File: config.mk
export PLATFORM = ihp-sg13g2
export DESIGN_NAME = if_fetch_unit
export DESIGN_NICKNAME = d
export VERILOG_FILES = /design/src/rtl/fetch_pkg.sv /design/src/rtl/if_timeout_counter.sv /design/src/rtl/if_fetch_unit.sv
export SDC_FILE = /design/constraint.sdc
export NUM_CORES = 1
export LEC_CHECK = 0
export BUFFER_PORTS_ARGS = -buffer_cell sg13g2_buf_4
export CAP_MARGIN = 20
export CORE_ASPECT_RATIO = 2
export CORE_MARGIN = 22
export CORE_UTILIZATION = 45
export DETAILED_ROUTE_END_ITERATION = 10
export PLACE_DENSITY = 0.75
export SYNTH_ARGS = -nofsm -noshare
export SYNTH_HDL_FRONTEND = slang
export SYNTH_SLANG_ARGS = --single-unit
export TNS_END_PERCENT = 1
File: constraint.sdc
create_clock -name clk -period 2.3 [get_ports clk]
set_clock_uncertainty 0.1 [all_clocks]
set_input_delay 0.115 -clock clk [delete_from_list [all_inputs] [get_ports clk]]
set_output_delay 0.115 -clock clk [all_outputs]
set_load 0.01 [all_outputs]
File: src/rtl/fetch_pkg.sv
// Shared types and constants for the instruction-fetch stage.
package fetch_pkg;

   typedef enum logic [1:0] {
      StIdle,
      StReq,
      StWait,
      StHold
   } fetch_state_e;

   localparam logic [1:0] FAULT_NONE     = 2'd0;
   localparam logic [1:0] FAULT_MISALIGN = 2'd1;
   localparam logic [1:0] FAULT_BUS      = 2'd2;
   localparam logic [1:0] FAULT_TIMEOUT  = 2'd3;

   // addi x0, x0, 0
   localparam logic [31:0] NOP_INST_RV = 32'h0000_0013;

endpackage

File: src/rtl/if_timeout_counter.sv
// Clearable up-counter for the fetch response timeout; o_tc flags TIMEOUT_CYCLES-1.
module if_timeout_counter #(
   parameter int unsigned TIMEOUT_CYCLES = 255
) (
   input  logic clk,
   input  logic rstn,
   input  logic i_clr,
   input  logic i_en,
   output logic o_tc
);

   localparam int unsigned     CntW    = $clog2(TIMEOUT_CYCLES + 1);
   localparam logic [CntW-1:0] TermCnt = CntW'(TIMEOUT_CYCLES - 1);

   logic [CntW-1:0] r_cnt;

   // Holds at terminal count so a stray enable can never wrap it.
   always_ff @(posedge clk or negedge rstn) begin
      if (!rstn) begin
         r_cnt <= '0;
      end else if (i_clr) begin
         r_cnt <= '0;
      end else if (i_en && !o_tc) begin
         r_cnt <= r_cnt + CntW'(1);
      end
   end

   assign o_tc = (r_cnt == TermCnt);

endmodule

File: src/rtl/if_fetch_unit.sv
// Instruction-fetch stage: requests pc_i from instruction memory and hands the word to decode.
module if_fetch_unit
   import fetch_pkg::*;
#(
   parameter int unsigned TIMEOUT_CYCLES = 255,
   parameter logic [31:0] NOP_INST       = fetch_pkg::NOP_INST_RV
) (
   input  logic        clk,
   input  logic        rstn,
   input  logic [31:0] pc_i,
   input  logic        fetch_en,
   input  logic        flush,
   output logic        stall_o,
   output logic        imem_req_valid,
   input  logic        imem_req_ready,
   output logic [31:0] imem_addr,
   input  logic        imem_rsp_valid,
   input  logic [31:0] imem_rsp_data,
   input  logic        imem_rsp_err,
   output logic [31:0] inst_o,
   output logic [31:0] inst_pc_o,
   output logic        inst_valid,
   input  logic        inst_ready,
   output logic [1:0]  fault_o
);

   fetch_state_e r_state, w_state_d;
   logic [31:0]  r_addr, w_addr_d;
   logic [31:0]  r_inst, w_inst_d;
   logic [31:0]  r_inst_pc, w_inst_pc_d;
   logic [1:0]   r_fault, w_fault_d;
   logic         r_drop, w_drop_d;
   logic         r_req_valid, r_inst_valid;
   logic         w_accept, w_cnt_clr, w_cnt_en, w_tc;

   if_timeout_counter #(
      .TIMEOUT_CYCLES(TIMEOUT_CYCLES)
   ) u_timeout (
      .clk  (clk),
      .rstn (rstn),
      .i_clr(w_cnt_clr),
      .i_en (w_cnt_en),
      .o_tc (w_tc)
   );

   always_comb begin
      w_state_d   = r_state;
      w_addr_d    = r_addr;
      w_inst_d    = r_inst;
      w_inst_pc_d = r_inst_pc;
      w_fault_d   = r_fault;
      w_drop_d    = r_drop;
      w_accept    = 1'b0;
      w_cnt_clr   = 1'b0;
      w_cnt_en    = 1'b0;

      unique case (r_state)
         StIdle: w_accept = fetch_en && !flush;
         StReq: begin
            // The request cannot be withdrawn; remember to discard its response instead.
            if (flush) w_drop_d = 1'b1;
            if (imem_req_ready) begin
               w_state_d = StWait;
               w_cnt_clr = 1'b1;
            end
         end
         StWait: begin
            w_cnt_en = 1'b1;
            if (imem_rsp_valid || w_tc) begin
               if (r_drop || flush) begin
                  w_state_d = StIdle;
                  w_drop_d  = 1'b0;
               end else begin
                  w_state_d   = StHold;
                  w_inst_pc_d = r_addr;
                  if (imem_rsp_valid) begin
                     w_fault_d = imem_rsp_err ? FAULT_BUS : FAULT_NONE;
                     w_inst_d  = imem_rsp_err ? NOP_INST : imem_rsp_data;
                  end else begin
                     w_fault_d = FAULT_TIMEOUT;
                     w_inst_d  = NOP_INST;
                  end
               end
            end else if (flush) begin
               w_drop_d = 1'b1;
            end
         end
         StHold: begin
            if (flush) begin
               w_state_d = StIdle;
               w_inst_d  = NOP_INST;
            end else if (inst_ready) begin
               w_state_d = StIdle;
               w_accept  = fetch_en;
            end
         end
         default: w_state_d = StIdle;
      endcase

      if (w_accept) begin
         if (pc_i[1:0] == 2'b00) begin
            w_state_d = StReq;
            w_addr_d  = pc_i;
         end else begin
            w_state_d   = StHold;
            w_inst_d    = NOP_INST;
            w_fault_d   = FAULT_MISALIGN;
            w_inst_pc_d = pc_i;
         end
      end
   end

   always_ff @(posedge clk or negedge rstn) begin
      if (!rstn) begin
         r_state      <= StIdle;
         r_addr       <= '0;
         r_inst       <= NOP_INST;
         r_inst_pc    <= '0;
         r_fault      <= FAULT_NONE;
         r_drop       <= 1'b0;
         r_req_valid  <= 1'b0;
         r_inst_valid <= 1'b0;
      end else begin
         r_state      <= w_state_d;
         r_addr       <= w_addr_d;
         r_inst       <= w_inst_d;
         r_inst_pc    <= w_inst_pc_d;
         r_fault      <= w_fault_d;
         r_drop       <= w_drop_d;
         r_req_valid  <= (w_state_d == StReq);
         r_inst_valid <= (w_state_d == StHold);
      end
   end

   assign imem_req_valid = r_req_valid;
   assign imem_addr      = r_addr;
   assign inst_valid     = r_inst_valid;
   assign inst_o         = r_inst;
   assign inst_pc_o      = r_inst_pc;
   assign fault_o        = r_fault;
   // PC may advance in the same cycle decode takes the held instruction.
   assign stall_o = (r_state != StIdle) && !((r_state == StHold) && inst_ready);

endmodule

======== Yosys cells after proc, flatten, opt, wreduce, memory -nomap -nowiden ========
Index checks and enable logic that the tools add are counted.
word-level totals
  flip-flop bits (word level) ............. 111
  input port bits ......................... 72
operators by class
  add/sub/neg operators ................... 1
  muxes and demuxes ....................... 40
  reductions and logical operators ........ 16
  equal/unequal tests ..................... 7
operators with widths
  cell                                                                   number
  32-bit 2-to-1 mux                                                      12
  32-bit case mux with 2 select lines                                    1
  2-bit 2-to-1 mux                                                       14
  8-bit 2-to-1 mux                                                       2
  8-bit by 1-bit adder with 8-bit output, second input constant          1
  8-bit equality test, second input constant                             1
  1-bit 2-to-1 mux                                                       8
  2-bit equality test, second input constant                             3
  2-bit case mux with 3 select lines                                     1
  2-bit nonzero test                                                     3
  2-bit by 1-bit equality test with 1-bit output, second input constant  2
  1-bit logical AND                                                      4
  2-bit zero test                                                        2
  1-bit case mux with 2 select lines                                     2
  2-bit AND reduction                                                    2
  1-bit zero test                                                        3
  3-bit inequality test, second input constant                           1
  1-bit logical OR                                                       2

======== Logic depth before layout (Yosys ltp) ========
Gate-level depths: netlist of the first run.
  word-level depth ........................ 7
  mapped depth ............................ 9
  gate-level depth less buffers ........... 5

======== Hierarchy ========
A second synthesis of the first run with hierarchy kept.
unflattened totals
  cell total of the unflattened synthesis .. 414
  area total of the unflattened synthesis .. 9052.0 µm²
modules (own cells, without submodules)
  module              cells each  times used  area each (µm²)
  if_fetch_unit       371         1           8295.4
  if_timeout_counter  43          1           756.6

======== Worst setup path after synthesis of the first run ========
No wires, ideal clock.
  path kind ............................... reg2reg
  start ................................... reg r_state[0]
  end ..................................... reg r_inst_pc[0] (netlist: inst_pc_o[0])
  buffers on the path ..................... 4
  arrival time ............................ 1.025 ns
  stages on the path, launching flop included .. 10
  slack ................................... 1.056 ns
  required time ........................... 2.081 ns
  clock period less this slack ............ 1.244 ns
  cell sequence ........................... dfrbpq_1 > buf_8 > nand3_1 > a21oi_2 > nand2b_1 > buf_2 > and2_1 > buf_4 > buf_8 > a21o_1
on the way
  word-level cells in the longest chain between the ends .. 4
RTL lines
  element                   RTL line              source
  start, declared           if_fetch_unit.sv:27   fetch_state_e r_state, w_state_d;
  start signal, assigned    if_fetch_unit.sv:115  r_state <= StIdle;
  start signal, assigned    if_fetch_unit.sv:124  r_state <= w_state_d;
  2-bit equality test       if_fetch_unit.sv:57   unique case (r_state)
  32-bit 2-to-1 mux         if_fetch_unit.sv:57
  32-bit 2-to-1 mux         if_fetch_unit.sv:101  if (pc_i[1:0] == 2'b00) begin
  32-bit 2-to-1 mux *       if_fetch_unit.sv:100  if (w_accept) begin
  named net w_inst_pc_d[0]  if_fetch_unit.sv:30   logic [31:0] r_inst_pc, w_inst_pc_d;
  end signal, assigned      if_fetch_unit.sv:127  r_inst_pc <= w_inst_pc_d;
  end, declared             if_fetch_unit.sv:30
Mark *: on every way through the listed nets, which the timed path passes. The rest lies on a longest branch.
A chain may end at the register's enable or synchronous reset.

======== Final worst setup path of the first run ========
  start ................................... in flush
  end ..................................... reg r_inst_pc[25] (netlist: inst_pc_o[25])
on the way
  word-level cells in the longest chain between the ends .. 6
RTL lines
  element              RTL line              source
  start, declared      if_fetch_unit.sv:12   input logic flush,
  1-bit logical OR     if_fetch_unit.sv:70   if (r_drop || flush) begin
  32-bit 2-to-1 mux    if_fetch_unit.sv:70
  32-bit 2-to-1 mux    if_fetch_unit.sv:69   if (imem_rsp_valid || w_tc) begin
  32-bit 2-to-1 mux    if_fetch_unit.sv:57
  32-bit 2-to-1 mux    if_fetch_unit.sv:101
  32-bit 2-to-1 mux *  if_fetch_unit.sv:100
Mark *: on every way between the ends. The rest lies on a longest branch, timed or not.

==> flow_summary.toml, run 1 <==
[drt]
wl_um = 22100
initialDrtViolationCount = 205
post_drt_via_cell_ratio = 5.67
vias = 4289
routedWlPerCell_um = 29.3
first_pass_iters = 4
antenna_left = 0
drc_errors = 0

[cells_and_area]
fillers = 846
area_growth_pct = 48.9
finalNonFillerCells = 757
diodes = 0
drive_gt1_frac = 0.263
finalNetCount = 830

[setup_path]
arrival_ns = 1.78
cp.required_ns = 2.38
startpoint = "flush"
reg2reg_depth = 8
rrSetupSlack_ns = 0.62
cp_max_fo = 8
r2r_end = "inst_pc_o[6]"
cp-start-kind = "primary input"
path_class = "primary input to flop"
critPathCaptureType = "flop"
r2r_start = "u_timeout.r_cnt[5]"

[grt]
gr-usage-all-layers = 0.0891
grt_max_degree = 17
grt_overflow = 0
grt_pass1_wl_um = 33500
first_global_vias = 4513
antenna_found_initial = 0

[power]
p_per_area_nw_per_um2 = 566
clkPwrFrac = 0.207
internal_power_mw = 5.85
cellLeakagePower_nw = 525
p_sw_frac = 0.227
peakVddDrop_mv = 7.65
combPwrFrac = 0.266
power.total_mw = 7.57
switchingPower_mw = 1.72
power_frac_seq = 0.526

[place]
dp_slack_ns = 0.618
port_buffers = 172
place_hpwl_um = 17300
routabilityCongestion = 0.582
dp_cells = 671

[synth]
synth_cells = 478
ys_ff_latch = 111
ys_seq_area_frac = 0.606
syn_area_um2 = 8970
synth-compound-area-share = 0.127
syn_nets = 550
synth.distinct_cells = 30
synth_comb_area_leader = "simple AND/OR/NAND/NOR gates"
synth-xor-area-share = 0.00809
synth-simple-area-share = 0.130
yosys_warnings = 1
synth.avg_cell_area_um2 = 18.8
synth_mux_area_frac = 0.0627

[floorplanning]
initial_core_util = 0.459
die_y_um = 244
die_x_um = 144
taps = 0
rows = 52
dieArea_um2 = 35100
coreArea_um2 = 19500
io_pins = 173

[clock_network]
clock_path_buffers = 2
cts_tree = "built"
cts_resized = 0
clk_latency_ns = 0.30
postCtsSetupBuffers = 0
clockRootBuffer = "buf_8"
clk_pin_slew_ns = 0.03
cts.sinks = 111
h-tree-depth = 4
numCtsBuffers = 17

[timing]
setup_viol = 0
rsz0062_at_grt = "no"
period_needed_ns = 1.70
setup-tns-final_ns = 0
relSlewSlack = 0.758
slew_viol_final = 0
max_freq_mhz = 590
finalHoldViolCount = 0
fin_crit_sh = 0.737
whs_ns = 0.0552
worst_pin_slew_ns = 0.607
setup_ws_ns = 0.605
drv_fanout = 1

[min_path]
hold_path_depth = 4
hp-class = "primary input to flop"
holdPathEnd = "u_timeout.r_cnt[2]"
hp-start = "imem_req_ready"

[outcome]
status = "finished, violations left"
violations = "fanout limit"

[run]
cap_violations = 0
-- power by group through the flow --
stage / clock network (mW) / registers [mW] / logic [mW]
finish: 1.57 / 3.98 / 2.02
global route: 1.66 / 4.04 / 2.19
CTS: 1.60 / 3.99 / 2.04
detailed placement: 0 / 4.01 / 1.94
global placement: 0 / 3.98 / 1.89
floorplan: 0 / 4.03 / 0.731
-- worst max-delay path by stage --
| stage | to | slack [ns] | cells past startpoint |
|---|---|---|---|
| 2_1_floorplan | inst_pc_o[0] | 1.06 | 9 |
| 3_3_place_gp | inst_pc_o[9] | 0.70 | 8 |
| 3_5_place_dp | inst_pc_o[25] | 0.62 | 7 |
| 4_1_cts | inst_pc_o[1] | 0.61 | 9 |
| 5_1_grt | inst_o[20] | 0.44 | 8 |
| 6_report | inst_pc_o[25] | 0.60 | 9 |
-- sequential cells by signal, summed over array words and instances (netlist names) --
name / flops
fault_o: 2
imem_addr: 32
imem_req_valid: 1
inst_o: 32
inst_pc_o: 32
inst_valid: 1
r_drop: 1
r_state: 2
u_timeout.r_cnt: 8
-- per-layer routing --
| metal | vias up | global-route usage | wire [um] |
|---|---|---|---|
| Metal5 | - | 0 | 0 |
| Metal4 | 0 | 0.00133 | 498 |
| Metal3 | 84 | 0.132 | 9660 |
| Metal2 | 1987 | 0.235 | 12000 |
| Metal1 | 2218 | - | - |
-- worst max-delay path, stage by stage --
cell and delay, ns:
dlygate4sd3_1 0.37, buf_4 0.09, nand2b_1 0.13, a21oi_2 0.14
nand2b_1 0.25, and2_1 0.22, buf_1 0.15, buf_1 0.16
a21o_1 0.14
-- what timing repair did --
item                                   4_1_cts  5_1_grt
setup endpoints to repair                    0        0
hold buffers                                68        0
endpoints found under the hold margin      100        0
-- kinds of logic after synthesis --
logic type,after synthesis
buffers and inverters,73
AOI/OAI and AO/OA,111
xor gates and xnor gates,5
and+or+nand+nor,147
muxes,31
DFF,111
-- final cells by class --
cell class                      instances  area [um^2]  area share
Timing Repair Buffer                  289         3980       0.298
Multi-Input combinational cell        294         2940       0.220
Clock inverter                          1         5.44    0.000407
Clock buffer                           17          749      0.0561
Sequential cell                       111         5440       0.407
Inverter                               45          245      0.0183
-- Yosys cell counts --
cell      number  share of area
nor3_2         2         0.0036
nor2b_1        3         0.0030
and4_1         1         0.0016
a21oi_1       11          0.011
nor2_1        17          0.014
nand2b_2       1         0.0016
or2_1          1         0.0010
or3_1          1         0.0014
buf_1          7         0.0057
dfrbpq_1     111           0.61
nand3_1        4         0.0040
mux2_1        31          0.063
nand2_1       99          0.080
and3_1         1         0.0014
a21o_1        32          0.045
xor2_1         3         0.0049
buf_8          5          0.013
nor3_1         8         0.0081
buf_4          6         0.0097
and2_1         5         0.0051
buf_2         10          0.010
a22oi_1        3         0.0036
nor4_2         1         0.0024
a21oi_2        1         0.0016
inv_1         45          0.027
xnor2_1        2         0.0032
a221oi_1       1         0.0016
nand4_1        1         0.0012
nand2b_1       2         0.0020
o21ai_1       63          0.064
-- per-stage QoR --
stage	cell area (um^2)	util
global placement	11500	0.589
CTS	13400	0.684
detailed placement	11500	0.589
floorplan	8970	-
finish	13400	0.684
global route	13400	0.684
-- cell usage in the layout (no fill, tap or decap), types with 5 or more instances in the layout --
cell,instances
a21o_1,32
a21oi_1,11
nor2_1,17
inv_1,46
nor3_1,8
buf_1,44
buf_4,173
mux2_1,31
buf_16,16
dlygate4sd3_1,68
dfrbpq_1,111
nand2_1,99
o21ai_1,63
and2_1,5
Note: power is estimated with default switching activity, not from simulation.
==> run 2, diff against run 1 <==
Clock period 2.3 ns to 1.6 ns, I/O delays scaled along.
==> run 2 against run 1 <==
Compared with the run above:
- the flow still finishes with violations (fanout limit)
- via count up 5.1%
- non-clock buffer count up 23
- sequential power up 44%
- utilization up 1.3 points
- highest routed layer unchanged
- critical path type is now flop to flop
- critical endpoint is now inst_pc_o[10]
- global-route usage up 0.61 points
- wire length up 7.9%
- register-to-register slack worse by 0.52 ns
==> flow_summary.toml, run 2 (synthesis gave the netlist of run 1 again) <==
[outcome]
status = "finished, violations left"
violations = "fanout limit"

[setup_path]
critPathSlowestCell = "nor4_2"
rrSetupSlack_ns = 0.1
arrival_ns = 1.58
reg2reg_depth = 7
critPathCaptureType = "flop"
path_buf_inv = 2
cpPeakStageDelay_ns = 0.22
path_class = "flop to flop"
cp-start-kind = "flop"
r2r_start = "u_timeout.r_cnt[1]"
r2r_end = "inst_pc_o[10]"
path_cells = "nand4_1, nor4_2, o21ai_1, buf_2, buf_2, o21ai_1, a21o_1"
cp_max_fo = 8
cp.required_ns = 1.68
path_delay_family = "simple AND/OR/NAND/NOR gates"

[power]
p_per_area_nw_per_um2 = 811
peakVddDrop_mv = 28.5
cellLeakagePower_nw = 514

[place]
dpl_cell_area_um2 = 11700
place_hpwl_um = 18000
routabilityCongestion = 0.577
port_buffers = 172

[timing]
rsz0062_at_grt = "no"
max_freq_mhz = 666
slew_viol_final = 0
finalHoldViolCount = 0
worst_pin_slew_ns = 0.277
fin_crit_sh = 0.938
setup-tns-final_ns = 0
whs_ns = 0.0465
setup_viol = 0
relSlewSlack = 0.890
period_needed_ns = 1.50
drv_fanout = 1

[min_path]
hp-start = "fetch_en"
hold_path_depth = 4
holdPathEnd = "imem_addr[1]"
hp-class = "primary input to flop"

[drt]
antenna_left = 0
first_pass_iters = 4
post_drt_via_cell_ratio = 5.78
wl_metal3_um = 9790
routedWlPerCell_um = 30.6
initialDrtViolationCount = 285
drc_errors = 0
wl_metal4_um = 466
drt-metal2-wl_um = 13600
wl_um = 23900
vias = 4508

[floorplanning]
dieArea_um2 = 35100
rows = 52
io_pins = 173
initial_core_util = 0.459
taps = 0
die_y_um = 244
coreArea_um2 = 19500
die_x_um = 144

[grt]
grt_overflow = 0
grt_max_degree = 17
antenna_found_initial = 0
grt_pass1_wl_um = 35700
gr-usage-all-layers = 0.0953
first_global_vias = 4677

[clock_network]
cts_tree = "built"
cts.sinks = 111
clock_path_buffers = 2
h-tree-depth = 4
clk_pin_slew_ns = 0.03
clk_latency_ns = 0.30
clockRootBuffer = "buf_8"
numCtsBuffers = 17

[cells_and_area]
drive_gt1_frac = 0.282
area_growth_pct = 51.7
design_area_um2 = 13600
final_cell_mix = "buf_4, dfrbpq_1, nand2_1"
final_util = 0.697
layout_commonest_cell = "buf_4"
finalNetCount = 853
diodes = 0

[run]
cap_violations = 0
## run 2: per-stage QoR
step	total power, mW	instances	setup WS (ns)
floorplan	6.84	478	0.356
CTS	11.0	780	0.0463
detailed placement	8.60	691	0.0478
global route	11.5	780	0.00628
global placement	8.49	691	0.203
finish	11.0	780	0.0986
## run 2: final cells by class
cell class	count	area, um^2
Inverter	45	245
Clock inverter	1	5.44
Sequential cell	111	5450
Clock buffer	17	749
Timing Repair Buffer	312	4220
Multi-Input combinational cell	294	2950
Fill cell	829	5920
## run 2: how the worst max path moves through the flow
stage / startpoint / to / slack, ns / depth (start not counted)
finish: u_timeout.r_cnt[1] / inst_pc_o[10] / 0.1 / 7
global route: u_timeout.r_cnt[1] / inst_pc_o[17] / 0.006 / 7
CTS: u_timeout.r_cnt[5] / inst_pc_o[10] / 0.05 / 7
detailed placement: u_timeout.r_cnt[5] / inst_pc_o[10] / 0.05 / 7
global placement: r_state[1] / inst_pc_o[10] / 0.20 / 7
floorplan: r_state[0] / inst_pc_o[0] / 0.36 / 9
## run 2: where the power goes
part	switching (mW)	internal [mW]	total [mW]
logic	1.28	1.73	3.01
clock network	0.780	1.50	2.28
registers	0.514	5.24	5.75
total	2.57	8.46	11.0
## run 2: worst reg2reg max path, stage delays in order (launching register included)
cell      delay (ns)
dfrbpq_2        0.20
nand4_1         0.18
nor4_2          0.22
o21ai_1         0.13
buf_2           0.15
buf_2           0.14
o21ai_1         0.15
a21o_1          0.11
## run 2: routing by layer
metal   part of all wire  GRT usage
Metal2              0.57      0.264
Metal3              0.41      0.131
Metal4             0.020    0.00120
Metal5                 0          0
## run 2: repair_timing
action                     in CTS  in global routing
hold buffers                   69                  0
setup buffers                   2                  0
pin swaps                       1                  4
hold endpoints to repair      104                  0
setup endpoints to repair       1                 31
resized for setup               0                 16
cloned                          0                  0
==> run 3, diff against run 2 <==
Settings changed: HOLD_SLACK_MARGIN from default to 0.12.
Clock period 1.6 ns to 1.4 ns, I/O delays scaled along.
==> run 3 against run 2 <==
Compared with the run above:
- the flow still finishes with violations (fanout limit)
- largest power group unchanged
- die area stayed put
- combinational power is 18% higher
- count of clock-buffer cells in the layout stayed put
- power is 15% higher
- global-route usage is 0.16 points lower
- wire length is 1.4% lower
- first-iteration DRC count is 33% lower
- flip-flop and latch count stayed put
- hold slack better by 0.15 ns
- worst setup slack worse by 0.064 ns
- highest routed layer unchanged
- critical path depth is 1 lower
- final cell count is 1.8% higher
==> flow_summary.toml, run 3 (synthesis gave the netlist of run 1 again) <==
[clock_network]
clockRootBuffer = "buf_8"
clk_pin_slew_ns = 0.03
cts.sinks = 111
cts_tree = "built"
numCtsBuffers = 17
clock_path_buffers = 2
clk_latency_ns = 0.30
h-tree-depth = 4

[outcome]
violations = "fanout limit"
status = "finished, violations left"

[power]
p_per_area_nw_per_um2 = 903
peakVddDrop_mv = 9.28
cellLeakagePower_nw = 505

[grt]
grt_pass1_wl_um = 35100
gr-usage-all-layers = 0.0937
antenna_found_initial = 0
grt_overflow = 0
grt_max_degree = 17
first_global_vias = 4673

[drt]
first_pass_iters = 5
post_drt_via_cell_ratio = 5.72
vias = 4544
wl_um = 23600
drc_errors = 0
initialDrtViolationCount = 192
antenna_left = 0
routedWlPerCell_um = 29.7

[setup_path]
arrival_ns = 1.45
critPathCaptureType = "flop"
cp-start-kind = "flop"
path_class = "flop to flop"
cp.required_ns = 1.48
cp_max_fo = 6

[floorplanning]
initial_core_util = 0.459
die_x_um = 144
die_y_um = 244
coreArea_um2 = 19500
taps = 0
dieArea_um2 = 35100
rows = 52
io_pins = 173

[cells_and_area]
final_cell_mix = "buf_4, dfrbpq_1, nand2_1"
drive_gt1_frac = 0.300
final-seq-area_um2 = 5450
diodes = 0
layout_commonest_cell = "buf_4"
finalNetCount = 867
multi_input_area_um2 = 2950
area_growth_pct = 56.8
fillers = 755

[timing]
drv_fanout = 1
worst_pin_slew_ns = 0.242
relSlewSlack = 0.904
setup-tns-final_ns = 0
period_needed_ns = 1.37
fin_crit_sh = 0.975
slew_viol_final = 0
setup_ws_ns = 0.0345
setup_viol = 0
max_freq_mhz = 732
finalHoldViolCount = 0

[min_path]
hp-class = "flop to flop"

[place]
port_buffers = 172
place_hpwl_um = 17900
dp_slack_ns = -0.177
routabilityCongestion = 0.580

[run]
cap_violations = 0
==> run 3: changes by cell type in the layout (fill, tap and decap cells not counted) <==
cell / previous run / this run
buf_1: 51 / 45
buf_16: 16 / 19
dlygate4sd2_1: 1 / 0
buf_4: 175 / 180
buf_2: 15 / 13
dlygate4sd3_1: 68 / 72
and3_2: 0 / 1
and3_1: 1 / 0
buf_8: 3 / 14
==> run 3: report_power, final <==
| group | internal (mW) | switching [mW] | total [mW] |
|---|---|---|---|
| logic | 2.09 | 1.47 | 3.56 |
| registers | 5.99 | 0.567 | 6.56 |
| clock network | 1.71 | 0.871 | 2.58 |
==> run 3: what timing repair did <==
item / 4_1_cts / 5_1_grt
setup buffers: 1 / 10
endpoints found under the setup margin: 22 / 59
pin swaps: 2 / 13
hold buffers: 71 / 1
gates resized for setup: 4 / 39
hold endpoints to repair: 130 / 1
==> run 3: worst max-delay path, stage by stage (launching register included) <==
cell,delay (ns)
dfrbpq_1,0.21
nand3_1,0.16
a21oi_2,0.16
nand2_1,0.09
dlygate4sd3_1,0.40
o21ai_1,0.05
a21o_1,0.08
==> run 3: layout make-up <==
type,instances,area share
clock buffer,17,0.0533
timing repair buffer,326,0.332
sequential,111,0.387
clock inverter,1,0.000387
multi-input combinational,294,0.210
inverter,45,0.0174
==> run 3: path summary, 6_finish.rpt <==
check	start	endpoint	slack (ns)	cells past startpoint
hold / removal	imem_addr[0]	imem_addr[0]	0.20	2
setup / recovery	r_state[0]	inst_pc_o[0]	0.03	6
max in group asynchronous	rstn	inst_o[8]	0.48	4
setup reg to reg	r_state[0]	inst_pc_o[0]	0.03	6
min in group asynchronous	rstn	inst_o[5]	0.25	2
hold reg to reg	imem_addr[0]	imem_addr[0]	0.20	2
==> run 3: layer usage <==
| layer | global-route usage | vias to the layer above | wire (um) |
|---|---|---|---|
| Metal2 | 0.258 | 2129 | 13300 |
| Metal5 | 0 | - | 0 |
| Metal3 | 0.129 | 118 | 9670 |
| Metal4 | 0.00213 | 0 | 587 |
| Metal1 | - | 2297 | - |
==> run 3: per-stage QoR <==
stage,instance area [um^2],total power [mW],cells,util,hold WS [ns]
floorplan,8970,7.82,478,-,0.0656
global placement,11800,9.74,694,0.604,0.130
global route,14100,13.2,794,0.720,0.197
finish,14100,12.7,794,0.720,0.198
CTS,13800,12.6,787,0.704,0.180
detailed placement,11800,9.87,697,0.606,0.133
